### src/rtl/resp_data_checker_pkg.sv
// resp_data_checker_pkg
//   Shared types and constants for the read-response checker:
//   request type, expected-data mode codes, FSM states, summary markers,
//   record/summary field offsets and a saturating increment helper.
package resp_data_checker_pkg;

    typedef enum logic [1:0] {
        REQ_WR  = 2'd0,
        REQ_RD  = 2'd1,
        REQ_RMW = 2'd2,
        REQ_NOP = 2'd3
    } req_t;

    typedef enum logic [5:0] {
        DT_ZERO     = 6'd0,
        DT_ONES     = 6'd1,
        DT_HALF     = 6'd2,
        DT_HALFWORD = 6'd3,
        DT_CHECKER  = 6'd4,
        DT_ADDR     = 6'd5,
        DT_USER     = 6'd6
    } dt_e;

    typedef enum logic [1:0] {
        ST_IDLE,
        ST_RUN,
        ST_SUMMARY,
        ST_DONE
    } state_e;

    localparam logic [31:0] SUM_MARK     = 32'hFFFF_FFFF;
    localparam logic [31:0] SUM_TO_WORD  = 32'hF0F0_F0F0;
    localparam logic [31:0] HALFWORD_PAT = 32'h0000_FFFF;
    localparam logic [31:0] CHECKER_PAT  = 32'hAAAA_5555;

    // Record header offsets, relative to bit DATA_W of the record.
    localparam int unsigned REC_COL_OFF = 0;
    localparam int unsigned REC_ROW_OFF = 8;
    localparam int unsigned REC_BK_OFF  = 24;
    localparam int unsigned REC_MIS_OFF = 31;

    // Summary word offsets within the low 192 bits.
    localparam int unsigned SUM_GEN_OFF     = 0;
    localparam int unsigned SUM_GEN_RD_OFF  = 32;
    localparam int unsigned SUM_RESP_OFF    = 64;
    localparam int unsigned SUM_RESP_RD_OFF = 96;
    localparam int unsigned SUM_ERR_OFF     = 128;
    localparam int unsigned SUM_TO_OFF      = 160;

    function automatic logic [31:0] sat_inc(input logic [31:0] v);
        return (v == 32'hFFFF_FFFF) ? v : v + 32'd1;
    endfunction

endpackage

### src/rtl/resp_data_checker_exp_gen.sv
// dc_exp_gen
//   Combinational expected-data generator.
//   mode_i    : data-type code (unknown codes give zeros)
//   pattern_i : user word replicated in user mode
//   bk_i/row_i/col_i : response address for the address-derived mode
//   inv_i     : invert the result
//   exp_o     : expected data
module dc_exp_gen
    import resp_data_checker_pkg::*;
#(
    parameter int unsigned DATA_W = 256,
    parameter int unsigned BK_W   = 4,
    parameter int unsigned ROW_W  = 14,
    parameter int unsigned COL_W  = 6
) (
    input  logic [5:0]        mode_i,
    input  logic [31:0]       pattern_i,
    input  logic [BK_W-1:0]   bk_i,
    input  logic [ROW_W-1:0]  row_i,
    input  logic [COL_W-1:0]  col_i,
    input  logic              inv_i,
    output logic [DATA_W-1:0] exp_o
);
    logic [31:0]       addr_word;
    logic [DATA_W-1:0] base;

    always_comb begin
        // {bk, 2'b0, row, 2'b0, col}, zero-extended
        addr_word = '0;
        addr_word[COL_W-1:0]               = col_i;
        addr_word[COL_W+2 +: ROW_W]        = row_i;
        addr_word[COL_W+ROW_W+4 +: BK_W]   = bk_i;

        base = '0;
        case (mode_i)
            DT_ZERO:     base = '0;
            DT_ONES:     base = '1;
            DT_HALF:     base[DATA_W/2-1:0] = '1;
            DT_HALFWORD: base = {(DATA_W/32){HALFWORD_PAT}};
            DT_CHECKER:  base = {(DATA_W/32){CHECKER_PAT}};
            DT_ADDR:     base[31:0] = addr_word;
            DT_USER:     base = {(DATA_W/32){pattern_i}};
            default:     base = '0;
        endcase

        exp_o = inv_i ? ~base : base;
    end
endmodule

### config.mk
export PLATFORM = asap7
export DESIGN_NAME = dc_exp_gen
export DESIGN_NICKNAME = d
export VERILOG_FILES = /design/src/rtl/resp_data_checker_pkg.sv /design/src/rtl/resp_data_checker_exp_gen.sv
export SDC_FILE = /design/constraint.sdc
export NUM_CORES = 1
export LEC_CHECK = 0
export BUFFER_PORTS_ARGS = -buffer_cell BUFx2_ASAP7_75t_R
export CORE_MARGIN = 3
export CORE_UTILIZATION = 41
export CORNER = BC
export DETAILED_ROUTE_END_ITERATION = 12
export GPL_TIMING_DRIVEN = 0
export PLACE_DENSITY_LB_ADDON = 0.15
export SKIP_LAST_GASP = 1
export SYNTH_ARGS = -nofsm -noshare
export SYNTH_HDL_FRONTEND = slang
export SYNTH_SLANG_ARGS = --single-unit
export TNS_END_PERCENT = 1
### constraint.sdc
# times in ps, capacitances in fF
create_clock -name vclk -period 210
set_input_delay 21 -clock vclk [all_inputs]
set_output_delay 21 -clock vclk [all_outputs]
set_load 2 [all_outputs]
==> flow_metrics.env, run 1 <==
export IMPL_status="finished, final reports clean"
export IMPL_postRouteAntennaNets=0
export IMPL_grt_pass1_vias=4497
export IMPL_cap_violations=0
export IMPL_top_usage_layer="M3"
export IMPL_peakVddDrop_uv=3590
export IMPL_drtIter0Drc=86
export IMPL_row_count=36
export IMPL_multiInputGateArea_um2=27.0
export IMPL_hold_depth=4
export IMPL_synth_area_leaders="BUFx2 (32%), XOR2x2 (23%), AO21x1 (13%)"
export IMPL_ctsHoldBuffers=0
export IMPL_grtUsagem4=0.0888
export IMPL_critPathLaunchType="primary input"
export IMPL_synth_warning_count=1
export IMPL_period_share=0.992
export IMPL_syn_avg_cell_area_um2=0.103
export IMPL_period_minus_slack_ps=208
export IMPL_required_ps=189
export IMPL_fp_dieH_um=16.2
export IMPL_crit_top_cell="BUFx2"
export IMPL_min_to="exp_o[24]"
export IMPL_synth_area_leader_cell="BUFx2"
export IMPL_io_pins=319
export IMPL_ys_types=23
export IMPL_nClkBuffers=0
export IMPL_drive_gt1_frac=0.824
export IMPL_synth_most_common_cell="BUFx2"
export IMPL_cp_buffers_inverters=5
export IMPL_first_pass_iters=4
export IMPL_vias_per_cell=6.00
export IMPL_fin_nets=798
export IMPL_use_m2=0.150
export IMPL_wl_mm=2.23
export IMPL_globalRoute_totalOverflow=0
export IMPL_min_from="bk_i[0]"
export IMPL_place_congestion=0.548
export IMPL_grt_start_max_net_pins=11
export IMPL_diodes=0
export IMPL_cp_end_kind="output port"
export IMPL_ff_latch_area_um2=0
export IMPL_setup_viol=0
export IMPL_fmax_ghz=4.80
export IMPL_portBuffers=316
export IMPL_netlist_area_um2=42.4
export IMPL_cp_cell_sequence="BUFx2, INVx2, AND4x1, BUFx3, AO21x1, XOR2x2, BUFx2, BUFx2"
export IMPL_drc=0
export IMPL_synth_seq_area_share=0
export IMPL_routedWlPerCell_um=2.77
export IMPL_grtUsagem3=0.170
export IMPL_grt_usage=0.0940
export IMPL_rsz0062_at_grt="true"
export IMPL_dp_hpwl_mm=2.00
export IMPL_area_delta_synth_final_pct=61.1
export IMPL_grt_pass1_wl_mm=3.04
export IMPL_synth_top_area_frac=0.318
export IMPL_slowest_stage="AND4x1"
export IMPL_initial_core_util=0.432
export IMPL_seq_cell_count=0
export IMPL_syn_instance_count=411
export IMPL_min_path_type="in2out"
export IMPL_slew_viol_final=0
export IMPL_powerDensity_mw_per_mm2=8280
export IMPL_fin_util=0.697
export IMPL_synth_cells_most_frequent="BUFx2 (185), AO21x1 (61), XOR2x2 (60)"
export IMPL_crit_arrival_ps=187
export IMPL_power_leakage_nw=50.8
export IMPL_synthesis_nets=474
export IMPL_fillCellCount=605
export IMPL_path_max_fanout=10
export IMPL_hold_viol_final=0
export IMPL_finalSetupTns_ps=0
export IMPL_die_area_um2=262
export IMPL_cp_top_family="buffers and inverters"
export IMPL_core_area_um2=98.2
export IMPL_die_w_um=16.2
export IMPL_critPathKind="in2out"
export IMPL_max_slew_worst_pin_slew_ps=64.8
export IMPL_relSlewSlack=0.798
export IMPL_whs_ps=93.4
export IMPL_vias=4834
export IMPL_crit_path_max_incr_delay_ps=35
==> cells by family after synthesis <==
kind of cell,after synthesis,share of synthesized area
simple gates,29,0.0677
buf+inv,204,0.367
compound gates,89,0.220
xor+xnor,89,0.345
==> cell usage in the layout, fill, tap and decap left out <==
cell,instances
AND3x1,1
AND3x2,2
AND4x1,2
AND4x2,2
AO21x1,61
AO221x1,24
AO22x1,3
BUFx2,497
BUFx3,9
BUFx6f,13
INVx1,3
INVx2,1
INVx3,1
INVx5,1
NAND2x1,3
NOR3x2,1
OA211x2,1
OR2x2,13
OR3x1,3
OR4x1,3
XNOR2x2,3
XOR2x1,26
XOR2x2,60
==> metal layers <==
metal | wire length, um | part of all wire
M3 | 896 | 0.40
M5 | 275 | 0.12
M4 | 468 | 0.21
M6 | 0 | 0
M2 | 587 | 0.26
M7 | 0 | 0
==> report_power, final <==
group	total (W)	leakage [nW]	switching (W)	internal [W]
clock network	0	0	0	0
logic	0.000566	50.8	0.000257	0.000308
registers	0	0	0	0
==> stage by stage <==
stage | instances | setup WS [ps] | total power, W | cell area (um^2)
floorplan | 411 | 33.0 | 0.000337 | 42.4
global placement | 799 | -0.559 | 0.000569 | 67.6
detailed placement | 799 | -1.55 | 0.000573 | 67.6
CTS | 800 | -1.36 | 0.000575 | 67.7
global route | 805 | -3.21 | 0.000594 | 68.4
finish | 805 | 1.74 | 0.000566 | 68.4
==> area by class of cell <==
| class | instances | share of cell area |
|---|---|---|
| timing repair buffer | 321 | 0.346 |
| inverter | 6 | 0.00533 |
| buffer | 198 | 0.223 |
| multi-input combinational | 208 | 0.395 |
| tap | 72 | 0.0307 |
==> how the worst max path moves through the flow <==
| stage | to | startpoint | cells after the start |
|---|---|---|---|
| 6_report | exp_o[217] | mode_i[2] | 8 |
| 5_1_grt | exp_o[107] | mode_i[3] | 8 |
| 4_1_cts | exp_o[175] | mode_i[3] | 8 |
| 3_5_place_dp | exp_o[175] | mode_i[3] | 8 |
| 3_3_place_gp | exp_o[118] | mode_i[5] | 8 |
| 2_1_floorplan | exp_o[119] | mode_i[0] | 7 |
==> repair_timing <==
| item | in CTS | in global routing |
|---|---|---|
| pin swaps | 1 | 8 |
| gates resized for setup | 0 | 13 |
| cloned | 0 | 5 |
| setup buffers | 1 | 0 |
| setup endpoints to repair | 47 | 115 |
(Power assumes the default switching activity.)
==> run 2, diff against run 1 <==
--- a/config.mk
+++ b/config.mk
@@ -7,7 +7,7 @@
 export LEC_CHECK = 0
 export BUFFER_PORTS_ARGS = -buffer_cell BUFx2_ASAP7_75t_R
 export CORE_MARGIN = 3
-export CORE_UTILIZATION = 41
+export CORE_UTILIZATION = 37
 export CORNER = BC
 export DETAILED_ROUTE_END_ITERATION = 12
 export GPL_TIMING_DRIVEN = 0
==> constraint.sdc (replaced) <==
# times in ps, capacitances in fF
create_clock -name vclk -period 186
set_input_delay 18.6 -clock vclk [all_inputs]
set_output_delay 18.6 -clock vclk [all_outputs]
set_load 2 [all_outputs]
==> run 2 against run 1 <==
  * The run now ends with negative setup slack unresolved
  * Via count is 0.99% higher
  * Largest cell class unchanged
  * Critical endpoint is now exp_o[102]
  * Routed wire length grew 3.7%
  * Count of clock-buffer cells in the layout did not move
  * Largest power group unchanged
==> flow_metrics.env, run 2 (synthesized netlist as in run 1, its figures left out) <==
export IMPL_fmax_ghz=5.07
export IMPL_drive_gt1_frac=0.827
export IMPL_io_pins=319
export IMPL_cp_cell_sequence="BUFx12f, NOR3x2, OA211x2, BUFx6f, AO21x1, XOR2x2, BUFx3, BUFx6f"
export IMPL_power_leakage_nw=54.9
export IMPL_diodes=0
export IMPL_setup_viol=181
export IMPL_die_area_um2=279
export IMPL_finalSetupTns_ps=-1272
export IMPL_ff_latch_area_um2=0
export IMPL_nClkBuffers=0
export IMPL_grt_start_max_net_pins=12
export IMPL_peakVddDrop_uv=5100
export IMPL_ctsHoldBuffers=0
export IMPL_mostFrequentLayoutCells="BUFx2 (397), BUFx3 (92), AO21x1 (61)"
export IMPL_hold_viol_final=0
export IMPL_initial_core_util=0.389
export IMPL_seq_cell_count=0
export IMPL_postRouteAntennaNets=0
export IMPL_fin_nets=801
export IMPL_grt_pass1_wl_mm=3.18
export IMPL_globalRoute_totalOverflow=0
export IMPL_period_share=1.06
export IMPL_placed_cells=803
export IMPL_vias_per_cell=6.01
export IMPL_status="complete, but fails checks"
export IMPL_place_congestion=0.538
export IMPL_slowest_stage="OA211x2"
export IMPL_core_area_um2=109
export IMPL_p_sw_w=0.000297
export IMPL_die_w_um=16.7
export IMPL_row_count=38
export IMPL_pwr_share_seq=0
export IMPL_slew_viol_final=0
export IMPL_cp_end_kind="output port"
export IMPL_crit_arrival_ps=178
export IMPL_wl_mm=2.31
export IMPL_drc=0
export IMPL_layout_commonest_cell="BUFx2"
export IMPL_drtIter0Drc=109
export IMPL_cap_violations=0
export IMPL_critPathKind="in2out"
export IMPL_first_pass_iters=4
export IMPL_crit_top_cell="BUFx6f"
export IMPL_cp_top_family="compound AO/OA/AOI/OAI gates"
export IMPL_critPathLaunchType="primary input"
export IMPL_min_to="exp_o[26]"
export IMPL_swShare=0.436
export IMPL_fin_util=0.655
export IMPL_grt_usage=0.0925
export IMPL_rsz0062_at_grt="true"
export IMPL_min_from="bk_i[2]"
export IMPL_pwr_share_clk=0
export IMPL_stdcell_count=812
export IMPL_internal_power_w=0.000384
export IMPL_vias=4882
export IMPL_cp_buffers_inverters=4
export IMPL_required_ps=167
export IMPL_setup_slack_ps=-11.1
export IMPL_routedWlPerCell_um=2.84
export IMPL_fp_dieH_um=16.7
export IMPL_violations="negative setup slack"
export IMPL_powerDensity_mw_per_mm2=9530
export IMPL_dp_hpwl_mm=2.04
export IMPL_area_delta_synth_final_pct=68.5
export IMPL_period_minus_slack_ps=197
export IMPL_hold_depth=4
export IMPL_crit_path_max_incr_delay_ps=40
export IMPL_path_max_fanout=8
export IMPL_grt_pass1_vias=4607
export IMPL_portBuffers=316
export IMPL_finalPower_w=0.000681
export IMPL_pwr_share_comb=1.000
export IMPL_max_slew_worst_pin_slew_ps=62.0
export IMPL_min_path_type="in2out"
export IMPL_relSlewSlack=0.806
run 2: cell count changes in the layout (fill, tap and decap cells not counted), moves of 2 or more:
cell / previous run / this run
BUFx6f: 13 / 31
BUFx3: 9 / 92
AND4x1: 2 / 0
AND4x2: 2 / 4
BUFx2: 497 / 397
run 2: cell type report:
| class | count | area (um^2) |
|---|---|---|
| Multi-Input combinational cell | 208 | 27.0 |
| Tap cell | 76 | 2.22 |
| Inverter | 6 | 0.379 |
| Timing Repair Buffer | 324 | 26.1 |
| Fill cell | 672 | 37.6 |
| Buffer | 198 | 15.8 |
run 2: what timing repair did:
item | CTS | global route
gates cloned | 6 | 0
setup endpoints to repair | 235 | 222
resized for setup | 148 | 4
setup buffers | 3 | 0
pin swaps | 52 | 0
run 2: worst max path at each step:
| stage | startpoint | to | slack [ps] | cells past startpoint |
|---|---|---|---|---|
| 5_1_grt | mode_i[4] | exp_o[8] | -16 | 7 |
| 3_3_place_gp | mode_i[5] | exp_o[86] | -20 | 8 |
| 6_report | mode_i[4] | exp_o[102] | -11 | 8 |
| 2_1_floorplan | mode_i[0] | exp_o[119] | 14 | 7 |
| 3_5_place_dp | mode_i[3] | exp_o[220] | -21 | 8 |
| 4_1_cts | mode_i[4] | exp_o[8] | -8 | 7 |
run 2: layer usage:
metal / wire [um] / vias up / GRT usage
M7: 0 / - / 0
M6: 0 / 0 / 0
M5: 273 / 0 / 0.0544
M4: 447 / 204 / 0.0816
M3: 999 / 479 / 0.180
M2: 591 / 2394 / 0.141
M1: - / 1805 / -
run 2: stage by stage:
step / cell area, um^2 / hold WS [ps] / worst slack, ps
2_1_floorplan: 42.4 / 63.5 / 13.8
3_3_place_gp: 67.7 / 88.8 / -20.4
3_5_place_dp: 67.7 / 88.9 / -20.8
4_1_cts: 71.3 / 89.0 / -8.43
5_1_grt: 71.5 / 90.0 / -15.9
6_report: 71.5 / 88.7 / -11.1
run 2: power groups by stage:
stage | registers [W] | logic [W] | clock network (W)
3_5_place_dp | 0 | 0.000648 | 0
3_3_place_gp | 0 | 0.000644 | 0
6_report | 0 | 0.000681 | 0
2_1_floorplan | 0 | 0.000381 | 0
5_1_grt | 0 | 0.000713 | 0
4_1_cts | 0 | 0.000691 | 0
==> run 3, diff against run 2 <==
--- a/config.mk
+++ b/config.mk
@@ -7,7 +7,7 @@
 export LEC_CHECK = 0
 export BUFFER_PORTS_ARGS = -buffer_cell BUFx2_ASAP7_75t_R
 export CORE_MARGIN = 3
-export CORE_UTILIZATION = 37
+export CORE_UTILIZATION = 44
 export CORNER = BC
 export DETAILED_ROUTE_END_ITERATION = 12
 export GPL_TIMING_DRIVEN = 0
==> constraint.sdc (replaced) <==
# times in ps, capacitances in fF
create_clock -name vclk -period 240
set_input_delay 24 -clock vclk [all_inputs]
set_output_delay 24 -clock vclk [all_outputs]
set_load 2 [all_outputs]
==> run 3 against run 2 <==
  * Count of clock-buffer cells in the layout unchanged
  * Setup slack better by 32 ps
  * Total power is 28% lower
  * Highest routed layer unchanged
  * Combinational power decreased by 28%
  * The flow now finishes without violations
  * Cell count fell by 1.8%
  * Sequential share of layout area did not move
  * Critical path depth is the same
  * Global-route usage increased by 0.44 points
  * Largest power group unchanged
  * Die area down 10%
  * Non-clock buffer count down 8
  * Routed wire length down 6.1%
==> flow_metrics.env, run 3 (synthesized netlist as in run 1, its figures left out) <==
export IMPL_power_leakage_nw=49.8
export IMPL_crit_top_cell="BUFx2"
export IMPL_peakVddDrop_uv=2480
export IMPL_path_max_fanout=10
export IMPL_fmax_ghz=4.57
export IMPL_grt_pass1_vias=4411
export IMPL_max_slew_worst_pin_slew_ps=62.9
export IMPL_swShare=0.455
export IMPL_hold_viol_final=0
export IMPL_layout_commonest_cell="BUFx2"
export IMPL_drtIter0Drc=88
export IMPL_setup_worst_path_start="mode_i[3]"
export IMPL_drc=0
export IMPL_min_path_type="in2out"
export IMPL_fp_dieH_um=15.8
export IMPL_nClkBuffers=0
export IMPL_ctsHoldBuffers=0
export IMPL_pwr_share_comb=1.000
export IMPL_row_count=35
export IMPL_status="finished, final reports clean"
export IMPL_initial_core_util=0.460
export IMPL_area_delta_synth_final_pct=59.1
export IMPL_pwr_share_seq=0
export IMPL_setup_viol=0
export IMPL_portBuffers=316
export IMPL_die_area_um2=250
export IMPL_fillCellCount=570
export IMPL_io_pins=319
export IMPL_fin_area_um2=67.5
export IMPL_vias_per_cell=5.93
export IMPL_p_sw_w=0.000224
export IMPL_vias=4726
export IMPL_diodes=0
export IMPL_min_from="bk_i[2]"
export IMPL_fin_util=0.731
export IMPL_crit_path_max_incr_delay_ps=32
export IMPL_dp_hpwl_mm=2.00
export IMPL_die_w_um=15.8
export IMPL_postRouteAntennaNets=0
export IMPL_drive_gt1_frac=0.823
export IMPL_cap_violations=0
export IMPL_place_area_um2=67.5
export IMPL_grt_usage=0.0968
export IMPL_globalRoute_totalOverflow=0
export IMPL_critPathKind="in2out"
export IMPL_required_ps=216
export IMPL_wl_mm=2.17
export IMPL_cts_setup_buffers=0
export IMPL_core_area_um2=92.4
export IMPL_period_share=0.912
export IMPL_mostFrequentLayoutCells="BUFx2 (501), AO21x1 (61), XOR2x2 (60)"
export IMPL_crit_arrival_ps=195
export IMPL_pwr_share_clk=0
export IMPL_critPathLaunchType="primary input"
export IMPL_cts_resized=0
export IMPL_first_pass_iters=4
export IMPL_slew_viol_final=0
export IMPL_seq_cell_count=0
export IMPL_routedWlPerCell_um=2.72
export IMPL_rsz0062_at_grt="false"
export IMPL_relSlewSlack=0.803
export IMPL_finalSetupTns_ps=0
export IMPL_place_congestion=0.552
export IMPL_powerDensity_mw_per_mm2=7300
export IMPL_fin_nets=792
export IMPL_slowest_stage="AND3x1"
export IMPL_grt_start_max_net_pins=11
export IMPL_internal_power_w=0.000269
export IMPL_period_minus_slack_ps=219
export IMPL_ff_latch_area_um2=0
export IMPL_cp_cell_sequence="BUFx2, NOR3x2, AND3x1, BUFx2, AO21x1, XOR2x2, BUFx2, BUFx2"
export IMPL_cp_end_kind="output port"
export IMPL_grt_pass1_wl_mm=2.95
-- run 3: cell types whose count changed in the layout (fill, tap and decap cells not counted), moves of 2 or more --
cell and change:
BUFx3 -89, BUFx2 +104, BUFx6f -21, AND4x2 -2
-- run 3: layer usage --
metal	GRT usage	wire length, um	vias up
M6	0	0	0
M2	0.142	518	2265
M5	0.0705	326	0
M1	-	-	1781
M7	0	0	-
M4	0.0924	468	192
M3	0.178	855	488
-- run 3: stage by stage --
step	hold WS [ps]	total power (W)	setup WS (ps)	instances
CTS	99.7	0.000502	21.6	797
global placement	99.4	0.000497	23.6	797
global route	100	0.000517	14.5	797
floorplan	74.3	0.000295	57.0	411
finish	99.1	0.000493	21.0	797
detailed placement	99.7	0.000501	21.7	797
-- run 3: power groups by stage --
stage	clock network, W	logic, W	registers (W)
2_1_floorplan	0	0.000295	0
3_3_place_gp	0	0.000497	0
3_5_place_dp	0	0.000501	0
4_1_cts	0	0.000502	0
5_1_grt	0	0.000517	0
6_report	0	0.000493	0
-- run 3: final timing paths --
kind / end / slack [ps] / depth (start not counted)
worst max-delay path: exp_o[171] / 21 / 8
worst min-delay path: exp_o[26] / 99 / 4
-- run 3: area by class of cell --
| type | count | area (um^2) | share of cell area |
|---|---|---|---|
| plain buffers | 198 | 15.2 | 0.225 |
| inverters | 6 | 0.365 | 0.00540 |
| multi-input cells | 207 | 26.9 | 0.398 |
| well taps | 70 | 2.04 | 0.0302 |
| repair buffers | 316 | 23.0 | 0.341 |
-- run 3: critical path: cells and delay by family --
kind	cells	cell delay [ps]
AND/OR/NAND/NOR	2	47
buffers and inverters	4	73
XOR/XNOR	1	28
AO/OA/AOI/OAI	1	17
